### src/rtl/apb_pkg.sv
// Shared APB definitions: master FSM state encoding, reusable by future
// APB interconnect/decoder blocks.
package apb_pkg;

    typedef enum logic [1:0] {
        IDLE   = 2'd0,
        SETUP  = 2'd1,
        ACCESS = 2'd2,
        RESP   = 2'd3
    } apb_mst_state_t;

endpackage

### src/rtl/apb_timeout_cnt.sv
// Saturating ACCESS-phase cycle counter; 'expired' flags the last allowed
// ACCESS cycle so the master can abandon the transfer on the same edge.
module apb_timeout_cnt #(
    parameter int timeout = 255
) (
    input  logic clk,
    input  logic rst_n,
    input  logic clr,
    input  logic en,
    output logic expired
);

    localparam int cnt_w  = (timeout > 0) ? $clog2(timeout + 1) : 1;
    localparam int last_i = (timeout > 0) ? timeout - 1 : 0;
    localparam logic [cnt_w-1:0] limit = cnt_w'(timeout);
    localparam logic [cnt_w-1:0] last  = cnt_w'(last_i);

    logic [cnt_w-1:0] cnt;

    always_ff @(posedge clk or negedge rst_n) begin
        if (!rst_n) begin
            cnt <= '0;
        end else if (clr) begin
            cnt <= '0;
        end else if (en && (cnt != limit)) begin
            cnt <= cnt + 1'b1;
        end
    end

    // Counter holds the number of completed ACCESS cycles, so the current
    // cycle is the timeout-th one when it equals timeout-1.
    assign expired = (timeout != 0) && en && (cnt == last);

endmodule

### src/rtl/apb_master.sv
// APB3 initiator: one outstanding request at a time, sequenced through
// SETUP/ACCESS, with an optional pready timeout that forces an error response.
module apb_master
    import apb_pkg::*;
#(
    parameter int addr_w  = 5,
    parameter int timeout = 255
) (
    input  logic              pclk,
    input  logic              presetn,
    input  logic              req_valid,
    output logic              req_ready,
    input  logic [addr_w-1:0] req_addr,
    input  logic [31:0]       req_wdata,
    input  logic              req_write,
    output logic              rsp_valid,
    input  logic              rsp_ready,
    output logic [31:0]       rsp_rdata,
    output logic              rsp_err,
    output logic [addr_w-1:0] paddr,
    output logic [31:0]       pwdata,
    output logic              pwrite,
    output logic              psel,
    output logic              penable,
    input  logic [31:0]       prdata,
    input  logic              pready,
    input  logic              pslverr,
    output apb_mst_state_t    state
);

    // Handshakes: a request transfers on an edge where req_valid & req_ready;
    // a response transfers on an edge where rsp_valid & rsp_ready. Neither
    // ready depends combinationally on the matching valid.

    apb_mst_state_t cur_state, nxt_state;
    logic           accept;
    logic           expired;

    assign accept = (cur_state == IDLE) && req_valid;

    always_ff @(posedge pclk or negedge presetn) begin
        if (!presetn) begin
            cur_state <= IDLE;
        end else begin
            cur_state <= nxt_state;
        end
    end

    always_comb begin
        nxt_state = cur_state;
        case (cur_state)
            IDLE:    if (req_valid) nxt_state = SETUP;
            SETUP:   nxt_state = ACCESS;
            ACCESS:  if (pready || expired) nxt_state = RESP;
            RESP:    if (rsp_ready) nxt_state = IDLE;
            default: nxt_state = IDLE;
        endcase
    end

    always_ff @(posedge pclk or negedge presetn) begin
        if (!presetn) begin
            paddr  <= '0;
            pwdata <= '0;
            pwrite <= 1'b0;
        end else if (accept) begin
            paddr  <= req_addr;
            pwdata <= req_wdata;
            pwrite <= req_write;
        end
    end

    // pready wins over timeout when both occur in the last allowed cycle.
    always_ff @(posedge pclk or negedge presetn) begin
        if (!presetn) begin
            rsp_rdata <= '0;
            rsp_err   <= 1'b0;
        end else if (cur_state == ACCESS) begin
            if (pready) begin
                rsp_err   <= pslverr;
                rsp_rdata <= (!pwrite && !pslverr) ? prdata : 32'd0;
            end else if (expired) begin
                rsp_err   <= 1'b1;
                rsp_rdata <= 32'd0;
            end
        end
    end

    apb_timeout_cnt #(
        .timeout (timeout)
    ) u_timeout_cnt (
        .clk     (pclk),
        .rst_n   (presetn),
        .clr     (accept),
        .en      (cur_state == ACCESS),
        .expired (expired)
    );

    // req_ready is gated by presetn so it stays 0 while reset is held.
    assign req_ready = (cur_state == IDLE) && presetn;
    assign psel      = (cur_state == SETUP) || (cur_state == ACCESS);
    assign penable   = (cur_state == ACCESS);
    assign rsp_valid = (cur_state == RESP);
    assign state     = cur_state;

endmodule

### config.mk
export PLATFORM = ihp-sg13g2
export DESIGN_NAME = apb_master
export DESIGN_NICKNAME = d
export VERILOG_FILES = /design/src/rtl/apb_pkg.sv /design/src/rtl/apb_timeout_cnt.sv /design/src/rtl/apb_master.sv
export SDC_FILE = /design/constraint.sdc
export NUM_CORES = 1
export LEC_CHECK = 0
export BUFFER_PORTS_ARGS = -buffer_cell sg13g2_buf_2
export CAP_MARGIN = 20
export CORE_ASPECT_RATIO = 0.75
export CORE_MARGIN = 17
export CORE_UTILIZATION = 50
export CTS_BUF_LIST = sg13g2_buf_8
export DETAILED_ROUTE_END_ITERATION = 8
export PLACE_DENSITY = 0.84
export SETUP_SLACK_MARGIN = 0.1
export SYNTH_ARGS = -nofsm -noshare
export SYNTH_HDL_FRONTEND = slang
export SYNTH_HIERARCHICAL = 1
export SYNTH_SLANG_ARGS = --single-unit
export TNS_END_PERCENT = 1
### constraint.sdc
create_clock -name pclk -period 3.82 [get_ports pclk]
set_clock_uncertainty 0.1 [all_clocks]
set_input_delay 0.573 -clock pclk [delete_from_list [all_inputs] [get_ports pclk]]
set_output_delay 0.573 -clock pclk [all_outputs]
set_load 0.05 [all_outputs]
==> impl_metrics.tcl, run 1 <==
set metrics [dict create \
    globalplace.congestion 0.589 \
    drcViolationCount 0 \
    clock_tree.root_cell "sg13g2_buf_8" \
    cellLeakagePower_nw 320 \
    finalMaxSlewViolations 0 \
    final_common_cell "sg13g2_buf_2" \
    regToRegStartpoint "u_timeout_cnt/cnt[2]" \
    floorplan.tapcells 0 \
    maximum_number_of_pins_on_one_net_before_global_route_repair 17 \
    max_slew_margin_pct 89.5 \
    worstHoldEndpoint "rsp_err" \
    number_of_global_route_vias_before_repair 3067 \
    postCtsSetupRepairBufs 0 \
    chipHeight_um 133 \
    grt_usage_pct 8.26 \
    worstPathArrival_ns 1.85 \
    critPathMaxFanout 8 \
    total_of_max_cap_violations 0 \
    max_freq_ghz 0.542 \
    wire_length_of_the_first_global_routing_pass_um 20400 \
    post_synth_num_cell_types 27 \
    stdcell_count 488 \
    postSynthCellCount 291 \
    violations_in_the_final_reports "fanout limit" \
    rsz0062_at_grt "no" \
    ff2ff_path_depth 8 \
    core_um2 12400 \
    nNetsFinal 551 \
    cts.htree.levels 4 \
    hold_start "rsp_err" \
    final_hpwl_from_detailed_placement_um 11100 \
    initial_antenna_violation_count 0 \
    mostFrequentLayoutCells "sg13g2_buf_2, sg13g2_dfrbpq_1, sg13g2_inv_1, sg13g2_mux2_1, sg13g2_buf_1" \
    tritoncts "built" \
    fin_crit_ns 1.84 \
    std_cell_rows 25 \
    fanout_violations 1 \
    mappedNetlistNets 367 \
    placed_cells 456 \
    synth.ff_latch_count 81 \
    synth_warnings 4 \
    antenna_violating_nets_post_route 0 \
    final_layout_size_suffix_gt1_share_pct 35.7 \
    finalPower_w 0.00387 \
    die_width_um 165 \
    vdd_drop_max_v 0.00453 \
    worst_pin_slew_ns 0.263 \
    cts_resized 0 \
    clk_path_buf_depth 2 \
    timing.final.setup_violations 0 \
    clkSinkCount 81 \
    grt_overflow 0 \
    cp-end-kind "flop" \
    drt-pass1-iter-count 4 \
    design.die.area_um2 21900 \
    worstHoldPathCells 2 \
    ios 153 \
    drt_first_iter_violations 127 \
    insertion_delay_ns 0.22 \
    timing.final.crit_share_pct 48.3 \
    worstReg2RegEnd "rsp_rdata[14]" \
    postSynthAreaPerCell_um2 22.3 \
    cts-buffers-inserted 17 \
    cts_hold_repair.buffers 0 \
    io_buffer_count 152 \
    num_antenna_cells 0 \
    via_count 2730 \
    timing.reg2reg.setup_slack_ns 1.98 \
    postRouteWirelength_um 13500 \
    route.detailed.wl_per_inst_um 27.7 \
    detail_route.vias_per_cell 5.59 \
    power_density_nw_per_um2 469 \
    totalNegativeSetupSlack_ns 0 \
    worstSetupPathType "reg2reg" \
    cts.clk_slew.worst_paths_ns 0.03 \
    initial_core_util_pct 52.3 \
    layout-area-overhead-vs-synth_pct 27.1 \
    report.final.hold_viol_count 0 \
    worst_hold_path_type "reg2reg" \
    worstSetupStartpointType "flop" \
    yosysSeqAreaShare_pct 61.2 \
    cp_required_ns 3.83 \
    status "finished, violations left" \
    mappedNetlistArea_um2 6480 \
]
[synth_stat cells]
master	instances	area share (%)
sg13g2_buf_2	3	0.42
sg13g2_buf_16	3	2.1
sg13g2_nor4_1	33	5.5
sg13g2_buf_1	9	1.0
sg13g2_a21o_1	32	6.3
sg13g2_nor3_1	4	0.56
sg13g2_nand2b_1	2	0.28
sg13g2_dfrbpq_1	81	61
sg13g2_a21oi_1	6	0.84
sg13g2_nand2b_2	1	0.22
sg13g2_nand4_1	1	0.17
sg13g2_o21ai_1	2	0.28
sg13g2_nor2_1	6	0.67
sg13g2_and2_1	5	0.70
sg13g2_nand2_1	2	0.22
sg13g2_mux2_1	41	11
sg13g2_inv_1	36	3.0
sg13g2_buf_8	3	1.1
sg13g2_and4_1	2	0.45
sg13g2_nand3_1	5	0.70
sg13g2_nor2b_1	3	0.42
sg13g2_a21oi_2	2	0.45
sg13g2_buf_4	4	0.90
sg13g2_xor2_1	1	0.22
sg13g2_inv_4	1	0.17
sg13g2_nand2_2	1	0.17
sg13g2_and3_1	2	0.39
[power by group]
group	switching [W]	total [W]	internal (W)
clock network	0.000222	0.000558	0.000335
registers	0.000154	0.00186	0.00170
logic	0.000976	0.00145	0.000477
[layout make-up]
class | count | area (µm²)
Sequential cell | 81 | 3970
Clock inverter | 15 | 81.6
Multi-Input combinational cell | 151 | 1950
Fill cell | 586 | 4150
Timing Repair Buffer | 187 | 1630
Clock buffer | 17 | 401
Inverter | 37 | 207
[state kept, by name, summed over array words and instances (netlist names)]
signal	cells
u_timeout_cnt/cnt	8
state	2
paddr	5
rsp_rdata	32
rsp_err	1
pwdata	32
pwrite	1
[how the worst max path moves through the flow]
stage / to / slack [ns] / from
global route: rsp_rdata[14] / 1.77 / u_timeout_cnt/cnt[2]
floorplan: psel / 2.37 / state[1]
detailed placement: rsp_rdata[10] / 1.91 / presetn
global placement: rsp_rdata[1] / 1.98 / presetn
finish: rsp_rdata[14] / 1.98 / u_timeout_cnt/cnt[2]
CTS: rsp_rdata[14] / 1.99 / u_timeout_cnt/cnt[2]
[through the flow]
stage                     hold WS [ns]  utilization (%)  area (µm²)  worst slack (ns)
after floorplan                  0.173                -        6480              2.37
after global placement           0.191             62.6        7750              1.98
after detailed placement         0.185             62.6        7750              1.91
after CTS                        0.194             66.5        8240              1.99
after global routing             0.215             66.5        8240              1.77
final                            0.191             66.5        8240              1.98
[layer usage]
metal	GRT usage, %	up-vias	wire length, µm
Metal5	0	-	0
Metal3	14.7	15	6750
Metal2	18.6	1263	6670
Metal1	-	1452	-
Metal4	0	0	77
[logic make-up (layout without fill, tap and decap cells)]
kind of cell	after synthesis	after routing	share of synthesized area, %
xor gates and xnor gates	1	1	0.224
and+or+nand+nor	67	67	10.5
DFF	81	81	61.2
muxes	41	41	11.5
buffers and inverters	59	256	8.71
AOI/OAI and AO/OA	42	42	7.84
[critical path, cell delays in order, from the launching register on]
cell and delay (ns):
sg13g2_dfrbpq_1 0.25, sg13g2_and4_1 0.29, sg13g2_nand2_1 0.09, sg13g2_nor4_1 0.16
sg13g2_o21ai_1 0.19, sg13g2_buf_1 0.18, sg13g2_buf_1 0.16, sg13g2_buf_1 0.17
sg13g2_a21o_1 0.14
Note: power is estimated with default switching activity, not from simulation.
==> inputs of run 2 (changes only) <==
- CORE_UTILIZATION: 50 -> 46
- PLACE_DENSITY: 0.84 -> 0.82
- clock period: 3.82 -> 1.6 ns (I/O delays scaled with it)
==> run 2 against run 1 <==
Effect of this change: the flow still finishes with violations (fanout limit); register-to-register slack worse by 1.7 ns; maximum frequency is 35% higher; via count is 1.9% higher; power is 140% higher; critical path type unchanged; critical endpoint unchanged; largest power group unchanged.
==> impl_metrics.tcl, run 2 (synthesized netlist as in run 1, its figures left out) <==
set metrics [dict create \
    seqPwrFrac_pct 47.7 \
    rsz0062_at_grt "no" \
    globalplace.congestion 0.558 \
    worstSetupPathType "reg2reg" \
    grt_overflow 0 \
    biggest_registers_after_layout "pwdata (32), rsp_rdata (32), u_timeout_cnt/cnt (8)" \
    io_buffer_count 152 \
    regToRegStartpoint "state[0]" \
    worstReg2RegEnd "rsp_rdata[14]" \
    timing.critical_path.buf_inv 3 \
    chipHeight_um 137 \
    pwr-share-comb_pct 37.9 \
    worstPathArrival_ns 1.38 \
    antenna_violating_nets_post_route 0 \
    vdd_drop_max_v 0.0150 \
    die_width_um 171 \
    critPathSlowestCell "sg13g2_dfrbpq_1" \
    layout.filler_cells 666 \
    finalMaxSlewViolations 0 \
    drcViolationCount 0 \
    totalNegativeSetupSlack_ns 0 \
    nNetsFinal 562 \
    netSwitchingFraction_pct 35.0 \
    final_common_cell "sg13g2_buf_2" \
    max_freq_ghz 0.730 \
    drt_first_iter_violations 169 \
    share_clk_of_total_power_pct 14.4 \
    insertion_delay_ns 0.22 \
    drt-pass1-iter-count 4 \
    final_core_util_pct 62.3 \
    mostFrequentLayoutCells "sg13g2_buf_2, sg13g2_dfrbpq_1, sg13g2_inv_1, sg13g2_mux2_1, sg13g2_buf_1" \
    timing.final.crit_share_pct 85.6 \
    worstSetupStartpointType "flop" \
    clk_path_buf_depth 2 \
    cts_hold_repair.buffers 0 \
    report.final.hold_viol_count 0 \
    postRouteWirelength_um 13800 \
    worstHoldEndpoint "state[1]" \
    internal_power_w 0.00602 \
    initial_antenna_violation_count 0 \
    maximum_number_of_pins_on_one_net_before_global_route_repair 17 \
    floorplan.tapcells 0 \
    post-route-cell-area_um2 8350 \
    power_density_nw_per_um2 1110 \
    cp_required_ns 1.61 \
    initial_core_util_pct 48.4 \
    cpPeakStageDelay_ns 0.20 \
    core_um2 13400 \
    worstHoldPathCells 2 \
    status "finished, violations left" \
    fanout_violations 1 \
    ff2ff_path_depth 8 \
    total_of_max_cap_violations 0 \
    layout-area-overhead-vs-synth_pct 28.9 \
    final_layout_size_suffix_gt1_share_pct 36.5 \
    cts.htree.levels 4 \
    route.detailed.wl_per_inst_um 27.6 \
    fin_crit_ns 1.37 \
    max_slew_margin_pct 90.4 \
    detail_route.vias_per_cell 5.58 \
    std_cell_rows 26 \
    cell_area_reported_after_detailed_placement_um2 7850 \
    clock_tree.root_cell "sg13g2_buf_8" \
    violations_in_the_final_reports "fanout limit" \
    wire_length_of_the_first_global_routing_pass_um 20700 \
    crit_family "simple AND/OR/NAND/NOR gates" \
    cellLeakagePower_nw 377 \
    final_hpwl_from_detailed_placement_um 11200 \
    worst_pin_slew_ns 0.240 \
    cts_resized 0 \
    via_count 2782 \
    grt_usage_pct 8.07 \
    clkSinkCount 81 \
    hold_start "rsp_ready" \
    num_antenna_cells 0 \
    cts-buffers-inserted 17 \
    critPathMaxFanout 8 \
    timing.reg2reg.setup_slack_ns 0.23 \
    timing.final.setup_violations 0 \
    number_of_global_route_vias_before_repair 3055 \
    tritoncts "built" \
    cp_cell_sequence "nand2b_2, inv_4, nand2_1, nor4_1, o21ai_1, buf_4, buf_1, a21o_1" \
    worst_hold_path_type "in2reg" \
    cp-end-kind "flop" \
    design.die.area_um2 23400 \
    ios 153 \
    netSwitchingPower_w 0.00324 \
    cts.clk_slew.worst_paths_ns 0.03 \
]
==> run 2: cell types whose count changed in the layout (fill, tap and decap cells not counted) <==
cell          before  now
sg13g2_buf_1      35   38
sg13g2_buf_4       0    1
sg13g2_buf_8      17   18
sg13g2_buf_2     152  158
==> run 2: repair_timing <==
item | in CTS | in global routing
endpoints found under the hold margin | 0 | 0
setup endpoints to repair | 0 | 28
setup buffers | 0 | 2
==> run 2: layer usage <==
layer	wire [µm]	vias up	track usage, %
Metal4	158	0	0
Metal2	6840	1258	18.7
Metal5	0	-	0
Metal3	6780	40	14.1
Metal1	-	1484	-
==> run 2: worst max-delay path by stage <==
| stage | cells past startpoint | slack [ns] | start | endpoint |
|---|---|---|---|---|
| final | 8 | 0.23 | state[0] | rsp_rdata[14] |
| after global routing | 8 | 0.14 | state[0] | rsp_rdata[16] |
| after CTS | 7 | 0.12 | state[0] | rsp_rdata[23] |
| after detailed placement | 7 | 0.12 | state[0] | rsp_rdata[23] |
| after global placement | 7 | 0.19 | state[0] | rsp_rdata[25] |
| after floorplan | 9 | 0.18 | state[0] | rsp_rdata[23] |
==> run 2: per-stage QoR <==
stage	power [W]	setup slack, ns	hold slack, ns	instances
global route	0.00966	0.140	0.0523	499
finish	0.00926	0.230	0.0610	499
detailed placement	0.00797	0.125	0.186	465
global placement	0.00789	0.190	0.179	465
CTS	0.00931	0.120	0.0503	497
floorplan	0.00696	0.185	0.173	291
==> run 2: cell type report <==
cell class,count,area [µm²],share of cell area (%)
multi-input cells,151,1950,23.3
flip-flops and latches,81,3970,47.5
clock buffers,17,401,4.80
clock inverters,15,81.6,0.978
inverters,37,207,2.48
repair buffers,198,1750,20.9
==> run 2: power groups by stage <==
stage               registers, W  clock network [W]  logic (W)
floorplan                0.00581                  0    0.00115
finish                   0.00442            0.00133    0.00351
detailed placement       0.00444                  0    0.00353
global route             0.00451            0.00145    0.00370
global placement         0.00442                  0    0.00347
CTS                      0.00443            0.00136    0.00353
==> run 2: worst reg2reg max path, stage delays in order (launching register included) <==
cell	delay, ns
sg13g2_dfrbpq_1	0.20
sg13g2_nand2b_2	0.19
sg13g2_inv_4	0.07
sg13g2_nand2_1	0.06
sg13g2_nor4_1	0.14
sg13g2_o21ai_1	0.10
sg13g2_buf_4	0.10
sg13g2_buf_1	0.14
sg13g2_a21o_1	0.15
==> inputs of run 3 (changes only) <==
- CORE_MARGIN: 17 -> 25
- PLACE_DENSITY: 0.82 -> 0.79
==> run 3 against run 2 <==
Effect of this change: largest cell class unchanged; routed wire length increased by 11%; via count fell by 1.3%; sequential cell count stayed put; worst setup slack worse by 0.018 ns; cell count up 1.0%; the run still ends with fanout limit unresolved; critical endpoint is now rsp_rdata[6]; critical path type unchanged.
==> impl_metrics.tcl, run 3 (synthesized netlist as in run 1, its figures left out) <==
set metrics [dict create \
    status "finished, violations left" \
    violations_in_the_final_reports "fanout limit" \
    grt-busiest-layer "Metal2" \
    worstPathArrival_ns 1.40 \
    fin_crit_ns 1.39 \
    wire_length_of_the_first_global_routing_pass_um 22200 \
    mostFrequentLayoutCells "sg13g2_buf_2, sg13g2_dfrbpq_1, sg13g2_inv_1, sg13g2_buf_1, sg13g2_mux2_1" \
    max_slew_margin_pct 90.6 \
    drt-pass1-iter-count 4 \
    timing.critical_path.buf_inv 3 \
    drt_first_iter_violations 154 \
    antenna_violating_nets_post_route 0 \
    initial_core_util_pct 48.4 \
    post-route-cell-area_um2 8370 \
    cts_resized 0 \
    report.final.hold_viol_count 0 \
    grt_use_metal3_pct 12.6 \
    cp_required_ns 1.61 \
    route.detailed.wl_per_inst_um 30.3 \
    finalMaxSlewViolations 0 \
    insertion_delay_ns 0.23 \
    cts.clk_slew.worst_paths_ns 0.03 \
    nNetsFinal 567 \
    num_antenna_cells 0 \
    clkSinkCount 81 \
    cell_area_reported_after_detailed_placement_um2 7850 \
    worst_hold_path_type "in2reg" \
    max_freq_ghz 0.720 \
    maximum_number_of_pins_on_one_net_before_global_route_repair 17 \
    area.sequential_um2 3970 \
    cts.htree.levels 4 \
    crit_family "simple AND/OR/NAND/NOR gates" \
    clock_tree.root_cell "sg13g2_buf_8" \
    detail_route.vias_per_cell 5.45 \
    grt_usage_pct 7.20 \
    globalplace.congestion 0.578 \
    ios 153 \
    via_count 2746 \
    postRouteWirelength_um 15300 \
    tritoncts "built" \
    worstSetupStartpointType "flop" \
    biggest_registers_after_layout "pwdata (32), rsp_rdata (32), u_timeout_cnt/cnt (8)" \
    initial_antenna_violation_count 0 \
    postCtsSetupRepairBufs 0 \
    chipHeight_um 153 \
    groute.layer.metal2.usage_pct 16.5 \
    number_of_global_route_vias_before_repair 3039 \
    worst_pin_slew_ns 0.235 \
    vdd_drop_max_v 0.0162 \
    grt_overflow 0 \
    core_um2 13400 \
    grtUsagemetal4_pct 0 \
    finalPower_w 0.00935 \
    multi_input_comb_area_um2 1950 \
    std_cell_rows 26 \
    totalNegativeSetupSlack_ns 0 \
    final_hpwl_from_detailed_placement_um 12700 \
    cellLeakagePower_nw 379 \
    cts_hold_repair.buffers 0 \
    total_of_max_cap_violations 0 \
    cpPeakStageDelay_ns 0.20 \
    final_common_cell "sg13g2_buf_2" \
    io_buffer_count 152 \
    path_length_in_cells_of_the_critical_path 8 \
    critPathMaxFanout 8 \
    die_width_um 187 \
    drcViolationCount 0 \
    power_density_nw_per_um2 1120 \
    rsz0062_at_grt "no" \
    cts-buffers-inserted 17 \
    placed_cells 468 \
    timing.final.setup_violations 0 \
    critPathSlowestCell "sg13g2_dfrbpq_1" \
    worstSetupPathType "reg2reg" \
    floorplan.tapcells 0 \
    fanout_violations 1 \
    layout-area-overhead-vs-synth_pct 29.1 \
    final_layout_size_suffix_gt1_share_pct 35.3 \
    timing.final.crit_share_pct 86.7 \
    cp_cell_sequence "nand2b_2, inv_4, nand2_1, nor4_1, o21ai_1, buf_4, buf_1, a21o_1" \
    worstHoldPathCells 2 \
    ff2ff_path_depth 8 \
    cp-end-kind "flop" \
    clk_path_buf_depth 2 \
    stdcell_count 504 \
    layout.filler_cells 639 \
    design.die.area_um2 28600 \
]
-- run 3: cell types whose count changed in the layout (fill, tap and decap cells not counted), sizes merged --
cell / previous run / this run
buf: 215 / 220
-- run 3: path summary, 6_finish.rpt --
| kind | to | start | slack (ns) |
|---|---|---|---|
| max in group asynchronous | rsp_rdata[19] | presetn | 0.75 |
| worst max register to register | rsp_rdata[6] | state[0] | 0.21 |
| min in group asynchronous | pwdata[30] | presetn | 0.14 |
| worst min-delay path | state[1] | rsp_ready | 0.06 |
| worst max-delay path | rsp_rdata[6] | state[0] | 0.21 |
| worst min register to register | rsp_err | rsp_err | 0.19 |
-- run 3: cell type report --
class | count | share of cell area (%)
clock inverters | 15 | 0.976
flip-flops and latches | 81 | 47.4
inverters | 37 | 2.47
multi-input cells | 151 | 23.3
clock buffers | 17 | 4.79
repair buffers | 203 | 21.1
-- run 3: power breakdown --
group	switching [W]	internal [W]	total, W
registers	0.000362	0.00406	0.00442
logic	0.00240	0.00117	0.00357
clock network	0.000558	0.000801	0.00136
-- run 3: metrics by stage --
| step | hold WS (ns) | setup WS (ns) | utilization [%] |
|---|---|---|---|
| 2_1_floorplan | 0.173 | 0.185 | - |
| 3_3_place_gp | 0.179 | 0.232 | 58.6 |
| 3_5_place_dp | 0.180 | 0.197 | 58.6 |
| 4_1_cts | 0.0488 | 0.192 | 62.2 |
| 5_1_grt | 0.0471 | 0.104 | 62.4 |
| 6_report | 0.0574 | 0.212 | 62.4 |
-- run 3: layer usage --
metal   vias to the layer above  part of all wire, %  wire length, µm
Metal5                        -                    0                0
Metal3                       31                   49             7500
Metal2                     1229                   50             7670
Metal4                        0                 0.74              113
Metal1                     1486                    -                -
